### src/rtl/ifid_stage.sv
// ifid_stage: fetch PC register plus IF/ID pipeline register.
// Holds on hazard stall, flushes on redirect from ID, and reports
// ID/EX bubbles, stall statistics and a stall-run watchdog.
//
// Control semantics: nopIFID is a level-sensitive hold request that
// applies at every rising edge where it is high. redirect is a
// single-cycle request that takes effect only when nopIFID is low at
// that edge. There is no ready/back-pressure path out of this block.
module ifid_stage #(
  parameter logic [31:0] RESET_PC  = 32'h0000_3000,
  parameter int          STALL_MAX = 3,
  parameter int          CNT_W     = 16
) (
  input  logic             clk,
  input  logic             rst,
  input  logic             nopIFID,
  input  logic             redirect,
  input  logic [31:0]      target,
  input  logic [31:0]      imem_instr,
  output logic [31:0]      pc,
  output logic [31:0]      instr_id,
  output logic [31:0]      pc4_id,
  output logic             valid_id,
  output logic             bubble_idex,
  output logic [CNT_W-1:0] stall_cnt,
  output logic [2:0]       stall_run,
  output logic             stall_timeout,
  output logic             state_dbg
);

  typedef enum logic {RUN = 1'b0, STALL = 1'b1} state_e;

  state_e             state_q, state_d;
  logic [31:0]        pc_q, pc_d;
  logic [31:0]        instr_q, instr_d;
  logic [31:0]        pc4_q, pc4_d;
  logic               valid_q, valid_d;
  logic [CNT_W-1:0]   cnt_q, cnt_d;
  logic [2:0]         run_q, run_d;
  logic               tmo_q, tmo_d;
  logic [31:0]        pc_plus4;

  assign pc_plus4 = pc_q + 32'd4;

  // Next-state logic for the FSM, PC and IF/ID (stall > redirect > normal).
  always_comb begin
    state_d = state_q;
    pc_d    = pc_q;
    instr_d = instr_q;
    pc4_d   = pc4_q;
    valid_d = valid_q;
    case (state_q)
      RUN:     if (nopIFID)  state_d = STALL;
      STALL:   if (!nopIFID) state_d = RUN;
      default: state_d = RUN;
    endcase
    if (nopIFID) begin
      // Hold everything; a same-cycle redirect is dropped and re-asserted later.
    end else if (redirect) begin
      pc_d    = {target[31:2], 2'b00};
      instr_d = 32'd0;
      pc4_d   = 32'd0;
      valid_d = 1'b0;
    end else begin
      pc_d    = pc_plus4;
      instr_d = imem_instr;
      pc4_d   = pc_plus4;
      valid_d = 1'b1;
    end
  end

  // Next-state logic for stall statistics and the sticky watchdog.
  always_comb begin
    cnt_d = cnt_q;
    run_d = 3'd0;
    tmo_d = tmo_q;
    if (nopIFID) begin
      if (cnt_q != {CNT_W{1'b1}}) cnt_d = cnt_q + 1'b1;
      run_d = (run_q == 3'd7) ? 3'd7 : run_q + 3'd1;
      // This edge makes the run exceed STALL_MAX.
      if (int'(run_q) >= STALL_MAX) tmo_d = 1'b1;
    end
  end

  // State registers with synchronous active-low reset.
  always_ff @(posedge clk) begin
    if (!rst) begin
      state_q <= RUN;
      pc_q    <= RESET_PC;
      instr_q <= 32'd0;
      pc4_q   <= 32'd0;
      valid_q <= 1'b0;
      cnt_q   <= '0;
      run_q   <= 3'd0;
      tmo_q   <= 1'b0;
    end else begin
      state_q <= state_d;
      pc_q    <= pc_d;
      instr_q <= instr_d;
      pc4_q   <= pc4_d;
      valid_q <= valid_d;
      cnt_q   <= cnt_d;
      run_q   <= run_d;
      tmo_q   <= tmo_d;
    end
  end

  assign pc            = pc_q;
  assign instr_id      = instr_q;
  assign pc4_id        = pc4_q;
  assign valid_id      = valid_q;
  // Bubble only when a real instruction is frozen in ID, never under reset.
  assign bubble_idex   = nopIFID & valid_q & rst;
  assign stall_cnt     = cnt_q;
  assign stall_run     = run_q;
  assign stall_timeout = tmo_q;
  assign state_dbg     = state_q;

endmodule

### config.mk
export PLATFORM = asap7
export DESIGN_NAME = ifid_stage
export DESIGN_NICKNAME = d
export VERILOG_FILES = /design/src/rtl/ifid_stage.sv
export SDC_FILE = /design/constraint.sdc
export NUM_CORES = 1
export LEC_CHECK = 0
export ABC_AREA = 1
export BUFFER_PORTS_ARGS = -buffer_cell BUFx3_ASAP7_75t_R
export CAP_MARGIN = 30
export CELL_PAD_IN_SITES_DETAIL_PLACEMENT = 1
export CELL_PAD_IN_SITES_GLOBAL_PLACEMENT = 2
export CORE_ASPECT_RATIO = 0.75
export CORE_MARGIN = 1
export CORE_UTILIZATION = 30
export CORNER = BC
export DETAILED_ROUTE_END_ITERATION = 8
export GPL_ROUTABILITY_DRIVEN = 0
export GPL_TIMING_DRIVEN = 0
export PLACE_DENSITY = 0.75
export SYNTH_ARGS = -nofsm -noshare
export SYNTH_HDL_FRONTEND = slang
export SYNTH_SLANG_ARGS = --single-unit
### constraint.sdc
# times in ps, capacitances in fF
create_clock -name clk -period 185 [get_ports clk]
set_input_delay 37 -clock clk [delete_from_list [all_inputs] [get_ports clk]]
set_output_delay 37 -clock clk [all_outputs]
set_load 2 [all_outputs]
; Word level (Yosys, flattened, before mapping)
; Index checks and enable logic that the tools add are counted.
[classes]
n_lt_le_gt_ge = 1
bitwise = 2
reduce_logical = 3
muxes = 6
add_sub_neg = 3
n_eq_ne = 2
[op_table]
columns = op, n
row1 = 2-to-1 mux 32 bit, 3
row2 = "adder 32 x 3 -> 32 bit, second input constant", 1
row3 = "adder 16 x 1 -> 16 bit, second input constant", 1
row4 = "!= test 16 bit, second input constant", 1
row5 = AND reduction 2 bit, 3
row6 = "adder 3 x 1 -> 3 bit, second input constant", 1
row7 = "equality test 3 bit, second input constant", 1
row8 = "greater-or-equal comparator 3 x 2 -> 1 bit, second input constant", 1
row9 = 2-to-1 mux 3 bit, 1
row10 = bitwise AND 1 bit, 2
row11 = 2-to-1 mux 1 bit, 2
[totals]
ff_bits = 118
out_inout_bits = 119
elab_cells = 25
input_bits = 68

; Longest topological paths before layout
; Gate-level depths: netlist of the first run.
[depth]
depth_word = 2
mapped_depth = 10
mapped_depth_nobuf = 9

; Worst setup path before layout of the first run
; Ideal clock, no wire load.
[synth_path]
path_type = register to register
from = register pc_q[6] (netlist: pc[6])
to = register pc4_q[30] (netlist: pc4_id[30])
n_path_buf = 0
setup_ps = 14.8
t_required_ps = 170.2
path_slack_ps = -12.1
arrival_time_ps = 182.3
path_stages_with_launch = 9
path_cell_list = DFFHQNx1 NOR2x1 NAND2x1 NOR2x2 NAND2x1 NOR2x1 NAND2x1 INVx1 OAI21x1
[synth_between]
elab_chain_cells = 2
[synth_lines]
columns = element, line
row1 = "start, declared", 34  ; logic [31:0] pc_q, pc_d;
row2 = "start signal, assigned", 98  ; pc_q <= pc_d;
row3 = adder 32 x 3 -> 32 bit, 43  ; assign pc_plus4 = pc_q + 32'd4;
row4 = 2-to-1 mux 32 bit, 59  ; end else if (redirect) begin
row5 = "end signal, assigned", 100  ; pc4_q <= pc4_d;
row6 = "end, declared", 36  ; logic [31:0] pc4_q, pc4_d;
; No other way between the ends.
; A chain may end at the register's enable or synchronous reset.

; Worst setup path in the final report of the first run
[layout_path]
from = register pc_q[11] (netlist: pc[11])
to = register pc4_q[15] (netlist: pc4_id[15])
; The elaborated chain is that of the path after synthesis.

==> results.ini, run 1 <==
[worst_setup_path]
r2r-start = pc[11]
path_common_cell = NAND2x1
path_cells = NOR2x1 -> NAND2x1 -> NOR2x1 -> NAND2x1 -> BUFx3 -> NAND2x1 -> AO21x1 -> AOI21x1
arrival_ps = 244
r2r_cells = 8
crit_cells = 8
cp.buffers_inverters = 1
required_ps = 235
crit_path_end_kind = register
regToRegEndpoint = pc4_id[15]
criticalPathCategory = register to register
start_kind = register
crit_family = simple AND/OR/NAND/NOR gates
r2r_slack_ps = -9
crit_fanout = 5
cp_slowest_cell = DFFHQNx2
slowest_delay_ps = 48

[sta]
maxSlewViolCount = 0
finalHoldViolCount = 0
worst_pin_slew_ps = 83.5
finalWorstSetupSlack_ps = -9.18
period_minus_slack_ps = 194
skew_ps = 4.02
finalSetupViolCount = 23
tns_ps = -97.3
grt_setup_unrepaired = yes
max_freq_mhz = 5150
min_period_over_period_pct = 105
slew_headroom_pct = 73.9

[final_layout]
syn_to_final_growth_pct = 47.7
design_area_um2 = 123
drive_above_1_share_pct = 49.0
nets = 1114
post-route-util_pct = 44.8
diodes = 0

[global_route]
grt_overflow_total = 0
grt_max_degree = 20
grt_usage_pct = 8.92
grt_pass1_wl_um = 3830
grt_pass1_vias = 6941

[power]
netSwitchingPower_uw = 662
pwr-share-comb_pct = 16.7
power_uw = 2700
p_clk_share_pct = 45.6
p_sw_share_pct = 24.6
p_seq_share_pct = 37.6
ir_drop_v = 0.00739
p_leak_uw = 0.0823
power_density_mw_per_mm2 = 21900
p_int_uw = 2030

[flow_run]
maxCapViolCount = 0

[synthesis]
synth_seq_area_share_pct = 40.1
synthCells = 675
ys_warn_count = 1
syn_avg_cell_area_um2 = 0.124
synth.distinct_cells = 35
netlist_area_um2 = 83.5
synth_seq_cells = 115

[clocking]
cts_root_buf = BUFx4
cts_sinks = 115
cts_buffers = 17
cts_buffer_depth = 2
cts_tree = done
htreeDepth = 4
clk_pin_slew_worst_paths_ps = 11
clock_latency_ps = 62

[detailed_routing]
top_layer_used = M5
route.m3.wl_um = 1070
drt.antenna.violating_nets = 0
drtIter0Drc = 98
viasPerCell = 6.35
detail_route.first_pass.iterations = 6
vias = 7395
wl_m2_um = 1200
drc = 0
m4_length_um = 245
wl_um = 2590
wire_per_inst_um = 2.22

[floorplanning]
die_h_um = 16.5
ios = 187
die_w_um = 21.3
initial_core_util_pct = 30.4
fp.dieArea_um2 = 350
placeableCoreArea_um2 = 275
row_count = 53

[place]
placed_area_um2 = 102
portBuffers = 179
dp_slack_ps = -31.0
hpwl_um = 1840

[outcome]
violations = negative setup slack
outcome = complete, but fails checks

[worst_hold_path]
min_path_type = input pin to register
holdPathEnd = instr_id[1]
hold_start = imem_instr[1]
hold_depth = 3

sequential cells by signal, indices dropped and copies added (netlist names):
register and flops:
pc4_id 31, pc 30, stall_run 3, valid_id 1, instr_id 32, stall_cnt 16, stall_timeout 1, state_dbg 1
cell type report:
class / instances / area, µm²
tie cells: 2 / 0.0875
well taps: 106 / 3.09
flip-flops and latches: 115 / 33.7
clock buffers: 28 / 5.44
plain buffers: 40 / 3.43
repair buffers: 353 / 29.9
clock inverters: 4 / 0.292
fillers: 1848 / 152
inverters: 132 / 6.12
multi-input cells: 385 / 41.3
cells in the mapped netlist, drive strengths merged:
cell type  count  area [µm²]
AND2          15        1.31
NAND2         69        6.27
OA21          20        2.04
AOI211         5       0.875
OA211          3       0.350
NOR2          67        6.15
AOI221         2       0.408
AO21          36        3.15
AOI22          4       0.583
XOR2           5       0.802
OR4            1       0.102
INV          132        5.85
DFFHQN       115        33.5
AO32          32        3.73
TIELO          1      0.0437
AO221          2       0.292
OAI22          7        1.02
NOR3           2       0.321
AND3          14        1.22
AOI21         50        5.83
OR3            1       0.131
OR2            2       0.175
OAI21         36        4.20
AND4           3       0.321
BUF           42        3.38
NAND3          9        1.44
worst max-delay path by stage:
stage | start | end | slack [ps]
final | pc[11] | pc4_id[15] | -9
after global routing | pc[5] | pc[11] | -16
after detailed placement | pc[6] | pc[29] | -31
after floorplan | pc[3] | pc4_id[29] | -7
after global placement | pc[3] | pc[29] | -29
after CTS | pc[3] | pc4_id[25] | -10
worst min-delay path, cell delays in order:
cell and delay, ps:
BUFx2 11, BUFx3 12, AO32x1 16
cells by family after synthesis:
| group | after synthesis | synth area share (%) |
|---|---|---|
| simple gates | 183 | 20.9 |
| buf+inv | 174 | 11.0 |
| xor+xnor | 5 | 0.960 |
| other cells | 1 | 0.0524 |
| flops | 115 | 40.1 |
| compound gates | 197 | 26.9 |
cells in the final DEF (no fill, tap or decap), types with 7 or more instances in the layout:
cell	n
INVx1	113
NAND3x1	7
AND2x2	15
NAND2x1	60
OAI21x1	36
AO32x1	32
OA21x2	20
AO21x1	36
NAND2x2	9
NOR2x1	61
BUFx3	248
AOI21x1	50
AND3x1	14
BUFx10	16
INVx2	15
OAI22x1	7
BUFx2	132
INVx3	7
DFFHQNx1	104
DFFHQNx2	11
BUFx6f	11
per-stage QoR:
step / hold slack [ps] / instances
global route: 0.750 / 1165
global placement: 36.1 / 961
floorplan: 35.0 / 676
finish: 3.76 / 1165
CTS: 0.0583 / 1123
detailed placement: 35.9 / 961
power groups by stage:
| stage | Combinational, µW | Clock (µW) | Sequential (µW) |
|---|---|---|---|
| after floorplan | 218 | 0 | 1040 |
| after detailed placement | 349 | 0 | 1050 |
| after global routing | 472 | 1280 | 1020 |
| final | 451 | 1230 | 1010 |
| after global placement | 349 | 0 | 1050 |
| after CTS | 421 | 1250 | 1020 |
routing by layer:
layer  up-vias  global-route usage (%)
M7           -                       0
M6           0                       0
M5           0                    2.25
M4          88                    3.84
M3         381                    15.2
M2        4005                    22.6
M1        2921                       -
timing repair:
| action | CTS | global route |
|---|---|---|
| setup buffers | 35 | 36 |
| gates resized for setup | 29 | 20 |
| pin swaps | 16 | 14 |
| hold buffers | 97 | 5 |
| cloned | 0 | 1 |
| setup endpoints to repair | 66 | 68 |
| endpoints found under the hold margin | 59 | 5 |
Note: power is estimated with default switching activity, not from simulation.
==> run 2: changes to the inputs <==
- CELL_PAD_IN_SITES_DETAIL_PLACEMENT: 1 -> 0
- CELL_PAD_IN_SITES_GLOBAL_PLACEMENT: 2 -> 1
- CORE_UTILIZATION: 30 -> 37
==> results.ini, run 2 (same netlist as run 1, synthesis figures left out) <==
[sta]
skew_ps = 3.83  ; -0.185 ps
period_minus_slack_ps = 196  ; +2.12 ps
grt_setup_unrepaired = yes
maxSlewViolCount = 0  ; unchanged
finalSetupViolCount = 35  ; +52%
max_freq_mhz = 5090  ; -1.1%
finalWorstSetupSlack_ps = -11.3  ; -2.12 ps
finalHoldViolCount = 0  ; unchanged
worst_pin_slew_ps = 88.2  ; +4.70 ps
slew_headroom_pct = 72.4  ; -1.5 points
min_period_over_period_pct = 106  ; +1.1 points

[clocking]
cts_buffer_depth = 2  ; unchanged
clock_latency_ps = 62  ; about the same
cts_buffers = 17  ; unchanged
clk_pin_slew_worst_paths_ps = 11  ; about the same
htreeDepth = 4  ; unchanged
cts_sinks = 115  ; unchanged
cts_tree = done
cts_root_buf = BUFx4

[final_layout]
diodes = 0  ; unchanged
stdcell_count = 1119  ; -3.9%
largest_reg_flops = 32  ; unchanged
final_cell_mix = BUFx3, BUFx2, INVx1
final_common_cell = BUFx3
drive_above_1_share_pct = 46.8  ; -2.2 points
nets = 1081  ; -3.0%
nFillCells = 1167  ; -37%
syn_to_final_growth_pct = 43.1
post-route-util_pct = 54.5  ; +9.7 points

[detailed_routing]
vias = 7054  ; -4.6%
wl_um = 2220  ; -14%
drc = 0  ; unchanged
detail_route.first_pass.iterations = 4  ; -2
wire_per_inst_um = 1.98  ; -11%
drt.antenna.violating_nets = 0  ; unchanged
drtIter0Drc = 93  ; -5.1%
viasPerCell = 6.30  ; -0.69%

[global_route]
grt_usage_pct = 9.08  ; +0.17 points
grt_overflow_total = 0  ; unchanged
grt_max_degree = 20  ; unchanged
grt_pass1_vias = 6430  ; -7.4%
grt_pass1_wl_um = 3320  ; -13%

[worst_setup_path]
required_ps = 235  ; about the same
path_cells = NOR2x2 -> NAND2x2 -> NOR2x2 -> NAND2x1 -> BUFx3 -> NAND2x1 -> AO21x2 -> AOI21x1
crit_path_end_kind = register
slowest_delay_ps = 47  ; about the same
crit_fanout = 8  ; +3
arrival_ps = 246  ; +2 ps
criticalPathCategory = register to register
cp_slowest_cell = DFFHQNx1
start_kind = register

[flow_run]
maxCapViolCount = 0  ; unchanged

[power]
p_leak_uw = 0.0780  ; -5.2%
power_density_mw_per_mm2 = 21700  ; -0.75%
ir_drop_v = 0.00690  ; -6.6%

[place]
place_inst = 949  ; -1.2%
portBuffers = 179  ; unchanged
hpwl_um = 1620  ; -12%

[worst_hold_path]
min_path_type = input pin to register

[floorplanning]
row_count = 47  ; -11%
die_w_um = 19.4  ; -9.0%
initial_core_util_pct = 38.1  ; +7.7 points
ios = 187  ; unchanged
die_h_um = 15.0  ; -8.7%
fp.dieArea_um2 = 291  ; -17%
placeableCoreArea_um2 = 219  ; -20%

[outcome]
violations = negative setup slack
outcome = complete, but fails checks

run 2: cell count changes in the layout (fill, tap and decap cells not counted), sizes merged:
cell	change
BUF	-35
INV	+1
run 2: repair_timing:
action | in CTS | in global routing
endpoints found under the setup margin | 52 | 61
endpoints found under the hold margin | 59 | 11
cloned | 0 | 1
pin swaps | 13 | 14
hold buffers | 80 | 11
resized for setup | 26 | 14
setup buffers | 18 | 30
run 2: per-stage QoR:
| step | hold WS, ps | setup WS, ps | setup TNS, ps | area, µm² | total power [µW] |
|---|---|---|---|---|---|
| 2_1_floorplan | 35.0 | -7.07 | -47.6 | 83.7 | 1260 |
| 6_report | 1.68 | -11.3 | -213 | 120 | 2590 |
| 3_5_place_dp | 36.1 | -27.6 | -598 | 102 | 1390 |
| 5_1_grt | 0.120 | -15.3 | -414 | 120 | 2660 |
| 3_3_place_gp | 36.2 | -29.4 | -640 | 102 | 1390 |
| 4_1_cts | 0.0233 | -12.5 | -165 | 115 | 2580 |
run 2: area by class of cell:
class                           count  area [µm²]  area share (%)
Sequential cell                   115        33.7            28.2
Clock inverter                      5       0.408           0.342
Inverter                          132        6.05            5.06
Buffer                             41        3.47            2.90
Tie cell                            2      0.0875          0.0732
Multi-Input combinational cell    385        41.4            34.6
Timing Repair Buffer              319        26.8            22.4
Clock buffer                       26        4.93            4.12
Tap cell                           94        2.74            2.29
run 2: worst paths after layout:
path	from	end	slack, ps	cells after the start
worst min-delay path	imem_instr[18]	instr_id[18]	2	3
worst max register to register	pc[2]	pc4_id[15]	-11	8
worst min register to register	stall_run[2]	stall_run[1]	34	1
worst max-delay path	pc[2]	pc4_id[15]	-11	8
run 2: metal layers:
metal  GRT usage, %  routed length [µm]  vias up
M1                -                   -     2854
M2             23.6                 980     3695
M3             15.0                 912      412
M4             3.65                 253       93
M5             2.70                  75        0
M6                0                   0        0
M7                0                   0        -
run 2: where the power goes:
part	internal [µW]	switching (µW)	total [µW]	leakage (µW)
clock network	741	414	1150	0.00489
registers	988	30.0	1020	0.0191
logic	213	206	419	0.0540
run 2: critical path: cells and delay by family (launching register included):
kind	cells	cell delay (ps)
DFF	1	47
buffers and inverters	1	18
AOI/OAI and AO/OA	2	31
and+or+nand+nor	5	84
